**src/rtl/mouse_pkg.sv**
```systemverilog
// Shared definitions for the PS/2 mouse host-side transmitter.
//   INHIBIT_CYCLES_DEF / TIMEOUT_CYCLES_DEF : default timing (CLK cycles at 50 MHz)
//   tx_state_t : transmitter FSM encoding
//   tx_cmd_t   : latched command byte plus its odd parity bit
package mouse_pkg;

  localparam int unsigned INHIBIT_CYCLES_DEF = 5000;    // 100 us
  localparam int unsigned TIMEOUT_CYCLES_DEF = 750000;  // 15 ms
  localparam int unsigned FRAME_W            = 16;

  typedef enum logic [2:0] {
    IDLE         = 3'd0,
    INHIBIT      = 3'd1,
    REQ_START    = 3'd2,
    SEND_BITS    = 3'd3,
    WAIT_ACK     = 3'd4,
    WAIT_RELEASE = 3'd5
  } tx_state_t;

  typedef struct packed {
    logic       parity;
    logic [7:0] data;
  } tx_cmd_t;

  // Odd parity: bit is 1 when the byte holds an even number of ones.
  function automatic logic odd_parity(input logic [7:0] b);
    return ~^b;
  endfunction

  // Line level per falling-edge index: 0 start, 1-8 data LSB first,
  // 9 parity, 10 and above released (stop / idle).
  function automatic logic [FRAME_W-1:0] build_frame(input tx_cmd_t c);
    return {5'b11111, 1'b1, c.parity, c.data, 1'b0};
  endfunction

endpackage

```
**src/rtl/ps2_sync_edge.sv**
```systemverilog
// Two-flop synchronizer for one raw PS/2 line plus falling-edge detector.
//   CLK, RESET : system clock, async active-high reset (flops reset to idle 1)
//   line_in    : raw line level
//   line_sync  : synchronized level
//   fall_c     : one-cycle strobe when the synchronized level goes 1 -> 0
module ps2_sync_edge (
  input  logic CLK,
  input  logic RESET,
  input  logic line_in,
  output logic line_sync,
  output logic fall_c
);

  logic meta;
  logic sync;
  logic prev;

  // Synchronizer chain plus one history flop for edge detection.
  always_ff @(posedge CLK or posedge RESET) begin
    if (RESET) begin
      meta <= 1'b1;
      sync <= 1'b1;
      prev <= 1'b1;
    end else begin
      meta <= line_in;
      sync <= meta;
      prev <= sync;
    end
  end

  assign line_sync = sync;
  assign fall_c    = prev & ~sync;

endmodule

```
**src/rtl/mouse_transmitter.sv**
```systemverilog
// PS/2 host-to-device byte transmitter (command path to a mouse).
//   CLK, RESET          : system clock, async active-high reset
//   CLK_MOUSE_IN        : raw PS/2 clock level
//   DATA_MOUSE_IN       : raw PS/2 data level
//   CLK_MOUSE_OUT_EN    : 1 pulls PS/2 clock low
//   DATA_MOUSE_OUT_EN   : 1 pulls PS/2 data low
//   SEND_BYTE           : request strobe, honoured only when idle
//   BYTE_TO_SEND        : command byte
//   BUSY                : transaction in progress
//   BYTE_SENT / ERROR   : one-cycle completion / failure pulses
module mouse_transmitter
  import mouse_pkg::*;
#(
  parameter int unsigned INHIBIT_CYCLES = INHIBIT_CYCLES_DEF,
  parameter int unsigned TIMEOUT_CYCLES = TIMEOUT_CYCLES_DEF
) (
  input  logic       CLK,
  input  logic       RESET,
  input  logic       CLK_MOUSE_IN,
  input  logic       DATA_MOUSE_IN,
  output logic       CLK_MOUSE_OUT_EN,
  output logic       DATA_MOUSE_OUT_EN,
  input  logic       SEND_BYTE,
  input  logic [7:0] BYTE_TO_SEND,
  output logic       BUSY,
  output logic       BYTE_SENT,
  output logic       ERROR
);

  localparam int unsigned INH_W = (INHIBIT_CYCLES > 1) ? $clog2(INHIBIT_CYCLES) : 1;
  localparam int unsigned TO_W  = (TIMEOUT_CYCLES > 1) ? $clog2(TIMEOUT_CYCLES) : 1;

  tx_state_t          state, state_d;
  logic [INH_W-1:0]   inh_cnt, inh_cnt_d;
  logic [3:0]         bit_cnt, bit_cnt_d;
  logic [TO_W-1:0]    to_cnt, to_cnt_d;
  tx_cmd_t            cmd, cmd_d;
  logic               sent_c, fail_c;

  logic               clk_en_d, data_en_d, busy_d, sent_d, err_d;
  logic [FRAME_W-1:0] frame;

  logic clk_lvl, clk_fall_c;
  logic data_lvl, data_fall_unused;

  ps2_sync_edge u_clk_sync (
    .CLK       (CLK),
    .RESET     (RESET),
    .line_in   (CLK_MOUSE_IN),
    .line_sync (clk_lvl),
    .fall_c    (clk_fall_c)
  );

  ps2_sync_edge u_data_sync (
    .CLK       (CLK),
    .RESET     (RESET),
    .line_in   (DATA_MOUSE_IN),
    .line_sync (data_lvl),
    .fall_c    (data_fall_unused)
  );

  // State, counters, latched command and registered outputs.
  always_ff @(posedge CLK or posedge RESET) begin
    if (RESET) begin
      state             <= IDLE;
      inh_cnt           <= '0;
      bit_cnt           <= '0;
      to_cnt            <= '0;
      cmd               <= '0;
      CLK_MOUSE_OUT_EN  <= 1'b0;
      DATA_MOUSE_OUT_EN <= 1'b0;
      BUSY              <= 1'b0;
      BYTE_SENT         <= 1'b0;
      ERROR             <= 1'b0;
    end else begin
      state             <= state_d;
      inh_cnt           <= inh_cnt_d;
      bit_cnt           <= bit_cnt_d;
      to_cnt            <= to_cnt_d;
      cmd               <= cmd_d;
      CLK_MOUSE_OUT_EN  <= clk_en_d;
      DATA_MOUSE_OUT_EN <= data_en_d;
      BUSY              <= busy_d;
      BYTE_SENT         <= sent_d;
      ERROR             <= err_d;
    end
  end

  // Next-state and counter logic.
  always_comb begin
    state_d   = state;
    inh_cnt_d = inh_cnt;
    bit_cnt_d = bit_cnt;
    to_cnt_d  = to_cnt;
    cmd_d     = cmd;
    sent_c    = 1'b0;
    fail_c    = 1'b0;

    case (state)
      IDLE: begin
        inh_cnt_d = '0;
        bit_cnt_d = '0;
        to_cnt_d  = '0;
        if (SEND_BYTE) begin
          cmd_d.data   = BYTE_TO_SEND;
          cmd_d.parity = odd_parity(BYTE_TO_SEND);
          state_d      = INHIBIT;
        end
      end
      INHIBIT: begin
        if (inh_cnt == INH_W'(INHIBIT_CYCLES - 1)) begin
          inh_cnt_d = '0;
          state_d   = REQ_START;
        end else begin
          inh_cnt_d = inh_cnt + INH_W'(1);
        end
      end
      REQ_START: begin
        if (clk_fall_c) begin
          bit_cnt_d = 4'd1;
          state_d   = SEND_BITS;
        end
      end
      SEND_BITS: begin
        if (clk_fall_c) begin
          bit_cnt_d = bit_cnt + 4'd1;
          if (bit_cnt == 4'd9) begin
            state_d = WAIT_ACK;
          end
        end
      end
      WAIT_ACK: begin
        if (clk_fall_c) begin
          if (!data_lvl) begin
            state_d = WAIT_RELEASE;
          end else begin
            state_d = IDLE;
            fail_c  = 1'b1;
          end
        end
      end
      WAIT_RELEASE: begin
        if (clk_lvl && data_lvl) begin
          state_d = IDLE;
          sent_c  = 1'b1;
        end
      end
      default: state_d = IDLE;
    endcase

    // Transaction watchdog overrides any progress made in the same cycle.
    if (state inside {REQ_START, SEND_BITS, WAIT_ACK, WAIT_RELEASE}) begin
      if (to_cnt == TO_W'(TIMEOUT_CYCLES - 1)) begin
        state_d = IDLE;
        sent_c  = 1'b0;
        fail_c  = 1'b1;
      end else begin
        to_cnt_d = to_cnt + TO_W'(1);
      end
    end
  end

  // Output values for the next cycle, derived from the next state so the
  // registered outputs line up with the state they belong to.
  always_comb begin
    frame     = build_frame(cmd);
    clk_en_d  = (state_d == INHIBIT);
    data_en_d = 1'b0;
    busy_d    = (state_d != IDLE);
    sent_d    = sent_c;
    err_d     = fail_c;

    case (state_d)
      INHIBIT:              data_en_d = (inh_cnt_d == INH_W'(INHIBIT_CYCLES - 1));
      REQ_START, SEND_BITS: data_en_d = ~frame[bit_cnt_d];
      default:              data_en_d = 1'b0;
    endcase
  end

endmodule

```
**config.mk**
```make
export PLATFORM = ihp-sg13g2
export DESIGN_NAME = mouse_transmitter
export DESIGN_NICKNAME = d
export VERILOG_FILES = /design/src/rtl/mouse_pkg.sv /design/src/rtl/ps2_sync_edge.sv /design/src/rtl/mouse_transmitter.sv
export SDC_FILE = /design/constraint.sdc
export NUM_CORES = 1
export LEC_CHECK = 0
export ABC_AREA = 1
export BUFFER_PORTS_ARGS = -buffer_cell sg13g2_buf_2
export CORE_MARGIN = 20
export CORE_UTILIZATION = 60
export DETAILED_ROUTE_END_ITERATION = 8
export HOLD_SLACK_MARGIN = 0.08
export PLACE_DENSITY = 0.84
export SLEW_MARGIN = 20
export SYNTH_ARGS = -nofsm -noshare
export SYNTH_HDL_FRONTEND = slang
export SYNTH_SLANG_ARGS = --single-unit
```
**constraint.sdc**
```tcl
create_clock -name CLK -period 1.74 [get_ports CLK]
set_input_delay 0.174 -clock CLK [delete_from_list [all_inputs] [get_ports CLK]]
set_output_delay 0.174 -clock CLK [all_outputs]
set_load 0.01 [all_outputs]
```
==> results of run 1 <==
==> placed cells by master (no fill, tap or decap), types with 2 or more instances in the layout <==
cell,count
a21o_1,2
a21oi_1,22
a22oi_1,2
and2_1,3
buf_1,16
buf_2,18
buf_8,16
dfrbpq_1,59
dlygate4sd3_1,10
inv_1,67
mux2_1,4
nand2_1,59
nand2_2,3
nand2b_1,9
nand3_1,36
nand3b_1,3
nand4_1,4
nor2_1,48
nor2_2,5
nor2b_1,4
nor3_1,11
nor3_2,3
nor4_1,2
o21ai_1,25
xnor2_1,9
xor2_1,2
==> final cells by class <==
| type | instances | area share [%] |
|---|---|---|
| Timing Repair Buffer | 44 | 6.928 |
| Clock inverter | 5 | 0.4259 |
| Inverter | 63 | 5.395 |
| Sequential cell | 59 | 45.23 |
| Multi-Input combinational cell | 256 | 35.89 |
| Clock buffer | 17 | 6.133 |
==> cell families after synthesis <==
| family | Yosys count | share of synthesized area [%] |
|---|---|---|
| AOI/OAI and AO/OA | 51 | 8.520 |
| and+or+nand+nor | 190 | 28.57 |
| DFF | 59 | 52.01 |
| buffers and inverters | 67 | 6.726 |
| xor gates and xnor gates | 11 | 2.873 |
| muxes | 4 | 1.306 |
==> layer usage <==
| metal | track usage, % | vias to the layer above | routed length, um |
|---|---|---|---|
| Metal5 | 0 | - | 0 |
| Metal4 | 0 | 0 | 267 |
| Metal3 | 11.90 | 47 | 3919 |
| Metal2 | 18.55 | 1154 | 4885 |
| Metal1 | - | 1400 | - |
==> worst paths after layout <==
path                                         endpoint  cells past startpoint  slack (ns)              from
worst min-delay path                           cmd[8]                      4        0.12         SEND_BYTE
worst min register to register  u_data_sync.line_sync                      0        0.20  u_data_sync.meta
worst max register to register             to_cnt[19]                     11        0.17         to_cnt[0]
max in group asynchronous                      cmd[4]                      4        1.07             RESET
min in group asynchronous                        BUSY                      2        0.17             RESET
worst max-delay path                       to_cnt[19]                     11        0.17         to_cnt[0]
==> through the flow <==
step / cells / utilization (%) / power (W) / hold WS, ns
CTS: 444 / 73.38 / 0.002965 / 0.1063
global route: 444 / 73.38 / 0.003023 / 0.1320
global placement: 412 / 66.69 / 0.001871 / 0.1840
detailed placement: 412 / 66.69 / 0.001873 / 0.1863
floorplan: 382 / - / 0.001851 / 0.1836
finish: 444 / 73.38 / 0.002945 / 0.1199
==> worst max-delay path, delay by kind of cell (launching register included) <==
family / cells / cell delay (ns)
simple gates: 11 / 1.23
flops: 1 / 0.22
==> report_power, final <==
| group | switching [W] | total, W | internal, W |
|---|---|---|---|
| registers | 0.00000133 | 0.00180 | 0.00180 |
| clock network | 0.000376 | 0.00108 | 0.000699 |
| logic | 0.0000336 | 0.0000650 | 0.0000314 |
==> what timing repair did <==
action                    4_1_cts  5_1_grt
hold buffers                   10        0
hold endpoints to repair       10        0
resized for setup               0        0
==> registers in the layout, summed over array words and instances, names as in the netlist, 3 cells and up <==
signal	count
inh_cnt	13
bit_cnt	4
cmd	9
state	3
to_cnt	20
==> reports/results.ini, run 1 <==
[sta]
post-route-min-period_ns = 1.574
setup_violations = 0
rsz0062_at_grt = no
fin_skew_ns = 0.003748
maxSlewViolCount = 0
worst_slack_ns = 0.1662
tns_ns = 0
hold_violations = 0
drv_fanout = 1
fmax_ghz = 0.6354
worst_pin_slew_ns = 0.3335
finalCritPeriodShare_pct = 90.45
slew_headroom_pct = 86.70

[placed_design]
pre_cts_ws_ns = 0.2038
io_buffers = 17
place_area_sq_um = 5808
routabilityCongestion = 0.5034
hpwlAfterDp_mm = 6.708

[critical_path]
path_class = register to register
cp_slowest_stage_delay_ns = 0.23
path_cells = nand2_2 -> nor3_2 -> nand4_1 -> nor3_2 -> nand3_1 -> nor2_2 -> nand3_1 -> nand2_1 -> nand2_1 -> nand2_1 -> nand2_2
worstPathRequired_ns = 1.95
crit_path_end_kind = register
setup.worst_path.start_class = register
crit_slowest_cell = nand3_1
critPathMaxFanout = 4
arrival_ns = 1.79
critPathMostFrequentCell = nand2_1

[die]
dieArea_sq_um = 18560
fp.dieH_um = 136.2
coreArea_sq_um = 8709
die_x_um = 136.2
taps = 0
start_util_pct = 63.81
num_rows = 24
io_pins = 18

[logic_synthesis]
postSynthAreaPerCell_sq_um = 14.55
ys.flop_type = dfrbpq_1
ys_types = 24
yosysMostFrequentCell = inv_1
ys_seq_elements = 59
synth_nets = 395
synth_common_cells = 62 x inv_1, 59 x dfrbpq_1, 59 x nand2_1
synthesis.yosys.warnings = 1
yosys.area.top_type_share_pct = 52.01
synth_area_leader_cell = dfrbpq_1
postSynthCellCount = 382
synthTopCellsByArea = dfrbpq_1 52%, nand2_1 7.7%, nor2_1 6.3%, inv_1 6.1%, nand3_1 5.9%
syn_area_sq_um = 5558
synth-seq-area-share_pct = 52.01

[layout]
diodes = 0
final_area_sq_um = 6390
synthToLayoutAreaGrowth_pct = 14.99
drive_gt1_share_pct = 10.59
multi_input_area_sq_um = 2293
nNetsFinal = 454
seq_area_sq_um = 2890
n_fill_cell = 394

[job]
cap_violations = 0

[clock_tree]
postCtsSetupRepairBufs = 0
clockBufferDepth = 2
cts_tree = built
worstSkewPairLatency_ns = 0.33
htree_levels = 4
clkTransAtPathRegs_ns = 0.03
clock-root-buffer = buf_4
cts_sinks = 59
numCtsBuffers = 17

[global_route]
grt_max_degree = 17
grt_pass1_vias = 2620
grt_first_pass_wirelength_mm = 15.26
gr-usage-all-layers_pct = 7.417
antenna_found_initial = 0
globalRouteOverflowTotal = 0

[routing]
first_pass_iters = 5
avgViaCountPerCell = 5.858
vias = 2601
wl_per_cell_um = 20.43
antenna_left = 0
drcViolationCount = 0
drt_iter0_drc = 157
wirelength_mm = 9.073

[run_status]
status = finished with violations
violations = fanout limit

[pwr]
vdd_drop_max_uv = 4591
p_per_area_nw_per_um2 = 460.8
leakagePower_nw = 184.5

[worst_hold_path]
hold_path.class = input pin to register

No activity file was read; power rests on OpenSTA's default activity.
==> run 2, diff against run 1 <==
- clock period: 1.74 -> 1.8 ns (I/O delays scaled with it)
==> run 2 against run 1 <==
Effect of this change: the flow still finishes with violations (fanout limit); non-clock buffer count up 1; sequential share of layout area down 0.051 points; cell area up 0.11%; sequential cell count unchanged; combinational power down 2%; maximum frequency down 0.38%; critical path depth unchanged; critical path type unchanged.
==> reports/results.ini, run 2 (synthesis gave the netlist of run 1 again) <==
[run_status]
status = finished with violations
violations = fanout limit

[placed_design]
hpwlAfterDp_mm = 6.799
routabilityCongestion = 0.5049
io_buffers = 17
place_area_sq_um = 5815

[critical_path]
cp_slowest_stage_delay_ns = 0.23
crit_slowest_cell = nand4_1
path_class = register to register
path_cells = nand2_2 -> nor3_2 -> nand4_1 -> nor3_2 -> nand3_1 -> nor2_2 -> nand3_1 -> nand2_1 -> nand2_1 -> nand2_1 -> nand2_2
critPathMostFrequentCell = nand2_1
critPathMaxFanout = 4
crit_path_end_kind = register
startpoint = to_cnt[0]
worstPathRequired_ns = 2.01
setup.worst_path.start_class = register
critPathCapture = to_cnt[19]
arrival_ns = 1.79
r2r_end = to_cnt[19]
r2r_start = to_cnt[0]
reg2reg_slack_ns = 0.22
rr_worst_depth = 11

[global_route]
grt_pass1_vias = 2597
grt_max_degree = 17
globalRouteOverflowTotal = 0
gr-usage-all-layers_pct = 7.239
grt_first_pass_wirelength_mm = 14.81
antenna_found_initial = 0

[pwr]
pwr-share-comb_pct = 2.2
p_int_w = 0.002450
p_seq_share_pct = 61.2
netSwitchingPower_w = 0.0004005
total_power_w = 0.002850
p_clk_share_pct = 36.6
vdd_drop_max_uv = 4585
swShare_pct = 14.05
p_per_area_nw_per_um2 = 445.5
leakagePower_nw = 185.4

[clock_tree]
clockBufferDepth = 2
cts_sinks = 59
cts_tree = built
cts_resized = 0
clkTransAtPathRegs_ns = 0.03
htree_levels = 4
worstSkewPairLatency_ns = 0.33
numCtsBuffers = 17
clock-root-buffer = buf_4

[sta]
setup_violations = 0
post-route-min-period_ns = 1.580
fmax_ghz = 0.6330
hold_violations = 0
drv_fanout = 1
fin_skew_ns = 0.003785
worst_pin_slew_ns = 0.2804
tns_ns = 0
slew_headroom_pct = 88.82
maxSlewViolCount = 0
rsz0062_at_grt = no
finalCritPeriodShare_pct = 87.76

[layout]
largest-register = to_cnt
diodes = 0
reg_top3 = to_cnt x20, inh_cnt x13, cmd x9
synthToLayoutAreaGrowth_pct = 15.12
final_cell_mix = 67 x inv_1, 59 x dfrbpq_1, 59 x nand2_1
final_area_sq_um = 6398
nNetsFinal = 455
final_common_cell = inv_1
drive_gt1_share_pct = 10.56
largest_reg_flops = 20

[die]
start_util_pct = 63.81
die_x_um = 136.2
coreArea_sq_um = 8709
io_pins = 18
taps = 0
num_rows = 24
fp.dieH_um = 136.2
dieArea_sq_um = 18560

[routing]
wl_per_cell_um = 20.36
antenna_left = 0
first_pass_iters = 4
drt_iter0_drc = 203
drcViolationCount = 0
avgViaCountPerCell = 5.955
wirelength_mm = 9.058
vias = 2650

[worst_hold_path]
hold_path.class = input pin to register

[job]
cap_violations = 0

==> run 2: cell count changes in the layout (fill, tap and decap cells not counted) <==
cell   previous run  this run
buf_1            16        17
==> run 2: routing by layer <==
layer   track usage [%]  wire length [um]  up-vias
Metal1                -                 -     1395
Metal2            18.21              4762     1165
Metal3            11.37              3911       88
Metal4           0.2061               361        2
Metal5                0                24        -
==> run 2: worst min-delay path by stage <==
stage / start / endpoint / slack, ns / depth (start not counted)
2_1_floorplan: u_clk_sync.meta / u_clk_sync.line_sync / 0.18 / 0
3_3_place_gp: u_data_sync.meta / u_data_sync.line_sync / 0.18 / 0
3_5_place_dp: u_data_sync.meta / u_data_sync.line_sync / 0.19 / 0
4_1_cts: SEND_BYTE / cmd[8] / 0.15 / 4
5_1_grt: SEND_BYTE / cmd[8] / 0.16 / 4
6_report: SEND_BYTE / cmd[8] / 0.17 / 4
==> run 2: what timing repair did <==
| action | in CTS | in global routing |
|---|---|---|
| hold endpoints to repair | 10 | 0 |
| setup buffers | 0 | 0 |
| hold buffers | 10 | 0 |
==> run 2: power groups by stage <==
| stage | registers [W] | clock network (W) | logic, W |
|---|---|---|---|
| after global routing | 0.00174 | 0.00111 | 0.0000683 |
| after CTS | 0.00174 | 0.00106 | 0.0000630 |
| after floorplan | 0.00176 | 0 | 0.0000274 |
| final | 0.00174 | 0.00104 | 0.0000634 |
| after global placement | 0.00176 | 0 | 0.0000487 |
| after detailed placement | 0.00176 | 0 | 0.0000497 |
==> run 2: stage by stage <==
| step | hold slack, ns | std cells | utilization (%) | setup WS [ns] |
|---|---|---|---|---|
| after floorplan | 0.1836 | 382 | - | 0.3773 |
| after global placement | 0.1846 | 413 | 66.77 | 0.3465 |
| after detailed placement | 0.1862 | 413 | 66.77 | 0.2747 |
| after CTS | 0.1519 | 445 | 73.46 | 0.2406 |
| after global routing | 0.1638 | 445 | 73.46 | 0.03710 |
| final | 0.1688 | 445 | 73.46 | 0.2203 |
==> run 2: final cells by class <==
cell class                      instances  area (sq um)
Inverter                               63         344.7
Clock buffer                           17         391.9
Multi-Input combinational cell        256          2293
Clock inverter                          5         27.22
Sequential cell                        59          2890
Timing Repair Buffer                   45         450.0
Fill cell                             388          2312
==> run 2: worst max-delay path, delay by kind of cell, from the launching register on <==
kind	cells	cell delay (ns)
DFF	1	0.22
and+or+nand+nor	11	1.24
==> run 3, diff against run 2 <==
--- a/config.mk
+++ b/config.mk
@@ -9,3 +9,3 @@
 export BUFFER_PORTS_ARGS = -buffer_cell sg13g2_buf_2
-export CORE_MARGIN = 20
+export CORE_MARGIN = 24
 export CORE_UTILIZATION = 60
@@ -14,2 +14,3 @@
 export PLACE_DENSITY = 0.84
+export SKIP_LAST_GASP = 1
 export SLEW_MARGIN = 20
--- a/constraint.sdc
+++ b/constraint.sdc
@@ -3,2 +3,2 @@
 set_output_delay 0.18 -clock CLK [all_outputs]
-set_load 0.01 [all_outputs]
+set_load 0.02 [all_outputs]
==> run 3 against run 2 <==
Effect of this change: critical endpoint unchanged; the flow still finishes with violations (fanout limit); register-to-register slack about the same; sequential share of layout area down 0.14 points; die area up 12%; clock skew down 0.0017 ns; largest power group unchanged; combinational power up 2%.
==> reports/results.ini, run 3 (synthesis gave the netlist of run 1 again) <==
[sta]
maxSlewViolCount = 0
slew_headroom_pct = 89.61
fin_skew_ns = 0.002079
drv_fanout = 1
hold_violations = 0
post-route-min-period_ns = 1.588
fmax_ghz = 0.6295
setup_violations = 0
rsz0062_at_grt = no
worst_pin_slew_ns = 0.2606
tns_ns = 0
fin_hold_ws_ns = 0.1794
finalCritPeriodShare_pct = 88.25

[layout]
reg_top3 = to_cnt x20, inh_cnt x13, cmd x9
n_fill_cell = 391
final_common_cell = inv_1
final_area_sq_um = 6418
final_cell_mix = 67 x inv_1, 59 x dfrbpq_1, 59 x nand2_1
largest-register = to_cnt
synthToLayoutAreaGrowth_pct = 15.47
largest_reg_flops = 20
final_util_pct = 73.69
drive_gt1_share_pct = 10.99
seq_area_sq_um = 2890
nNetsFinal = 456
multi_input_area_sq_um = 2293
diodes = 0

[die]
die_x_um = 144.2
start_util_pct = 63.81
num_rows = 24
io_pins = 18
dieArea_sq_um = 20810
coreArea_sq_um = 8709
fp.dieH_um = 144.2
taps = 0

[global_route]
grt_max_degree = 17
globalRouteOverflowTotal = 0
gr-usage-all-layers_pct = 6.438
grt_pass1_vias = 2700
antenna_found_initial = 0
grt_first_pass_wirelength_mm = 15.66

[run_status]
status = finished with violations
violations = fanout limit

[worst_hold_path]
holdPathEnd = cmd[8]
hold_path.class = input pin to register
min_from = SEND_BYTE
whs_path_depth = 4

[pwr]
p_per_area_nw_per_um2 = 444.7
pwr-share-comb_pct = 2.3
swShare_pct = 14.10
p_clk_share_pct = 36.6
p_int_w = 0.002451
netSwitchingPower_w = 0.0004024
vdd_drop_max_uv = 4088
p_seq_share_pct = 61.1
leakagePower_nw = 182.4

[job]
cap_violations = 0

[placed_design]
io_buffers = 17
routabilityCongestion = 0.4630
place_area_sq_um = 5819
hpwlAfterDp_mm = 6.770

[routing]
first_pass_iters = 4
drcViolationCount = 0
antenna_left = 0
vias = 2681
wirelength_mm = 9.304
avgViaCountPerCell = 6.011
drt_iter0_drc = 189
wl_per_cell_um = 20.86

[critical_path]
reg2reg_slack_ns = 0.21
critPathMaxFanout = 4
crit_path_end_kind = register
path_class = register to register
r2r_end = to_cnt[19]
r2r_start = to_cnt[0]
rr_worst_depth = 11
setup.worst_path.start_class = register
worstPathRequired_ns = 2.01
arrival_ns = 1.80

[clock_tree]
clock-root-buffer = buf_4
clkTransAtPathRegs_ns = 0.03
clockBufferDepth = 2
cts_sinks = 59
htree_levels = 4
cts_tree = built
worstSkewPairLatency_ns = 0.33
numCtsBuffers = 17
postCtsSetupRepairBufs = 0

==> run 3: worst max path at each step <==
stage                   start                 to
finish              to_cnt[0]         to_cnt[19]
global route        to_cnt[0]         to_cnt[19]
CTS                 to_cnt[0]         to_cnt[19]
detailed placement  to_cnt[1]         to_cnt[19]
global placement     state[2]  DATA_MOUSE_OUT_EN
floorplan               RESET               BUSY
==> run 3: area by class of cell <==
type | instances | area share (%)
multi-input combinational | 256 | 35.74
clock buffer | 17 | 6.107
clock inverter | 5 | 0.4241
timing repair buffer | 46 | 7.323
inverter | 63 | 5.372
sequential | 59 | 45.04
==> run 3: per-stage QoR <==
stage          total power (W)  setup WS, ns  instances
4_1_cts               0.002875        0.2455        446
6_report              0.002854        0.2115        446
3_5_place_dp          0.001810        0.2607        413
2_1_floorplan         0.001790        0.3773        382
3_3_place_gp          0.001809        0.3482        413
5_1_grt               0.002944       0.06694        446
==> run 3: power by group through the flow <==
stage	clock [W]	combinational [W]	sequential, W
2_1_floorplan	0	0.0000274	0.00176
3_3_place_gp	0	0.0000486	0.00176
4_1_cts	0.00107	0.0000639	0.00174
6_report	0.00104	0.0000645	0.00174
5_1_grt	0.00113	0.0000712	0.00174
3_5_place_dp	0	0.0000497	0.00176
==> run 3: worst max-delay path, stage by stage, from the launching register on <==
cell	delay [ns]
dfrbpq_1	0.22
nand2_2	0.09
nor3_2	0.13
nand4_1	0.21
nor3_2	0.17
nand3_1	0.22
nor2_2	0.14
nand3_1	0.10
nand2_1	0.05
nand2_1	0.05
nand2_1	0.05
nand2_2	0.04
==> run 3: what timing repair did <==
action | in CTS | in global routing
endpoints found under the hold margin | 11 | 0
hold buffers | 11 | 0
resized for setup | 0 | 0
==> run 3: routing by layer <==
metal   wire, um  vias to the layer above  global-route usage (%)  share of wire (%)
Metal2      4794                     1183                   15.87                 52
Metal1         -                     1397                       -                  -
Metal4       521                        0                  0.2785                5.6
Metal3      3989                      101                   10.25                 43
Metal5         0                        -                       0                  0
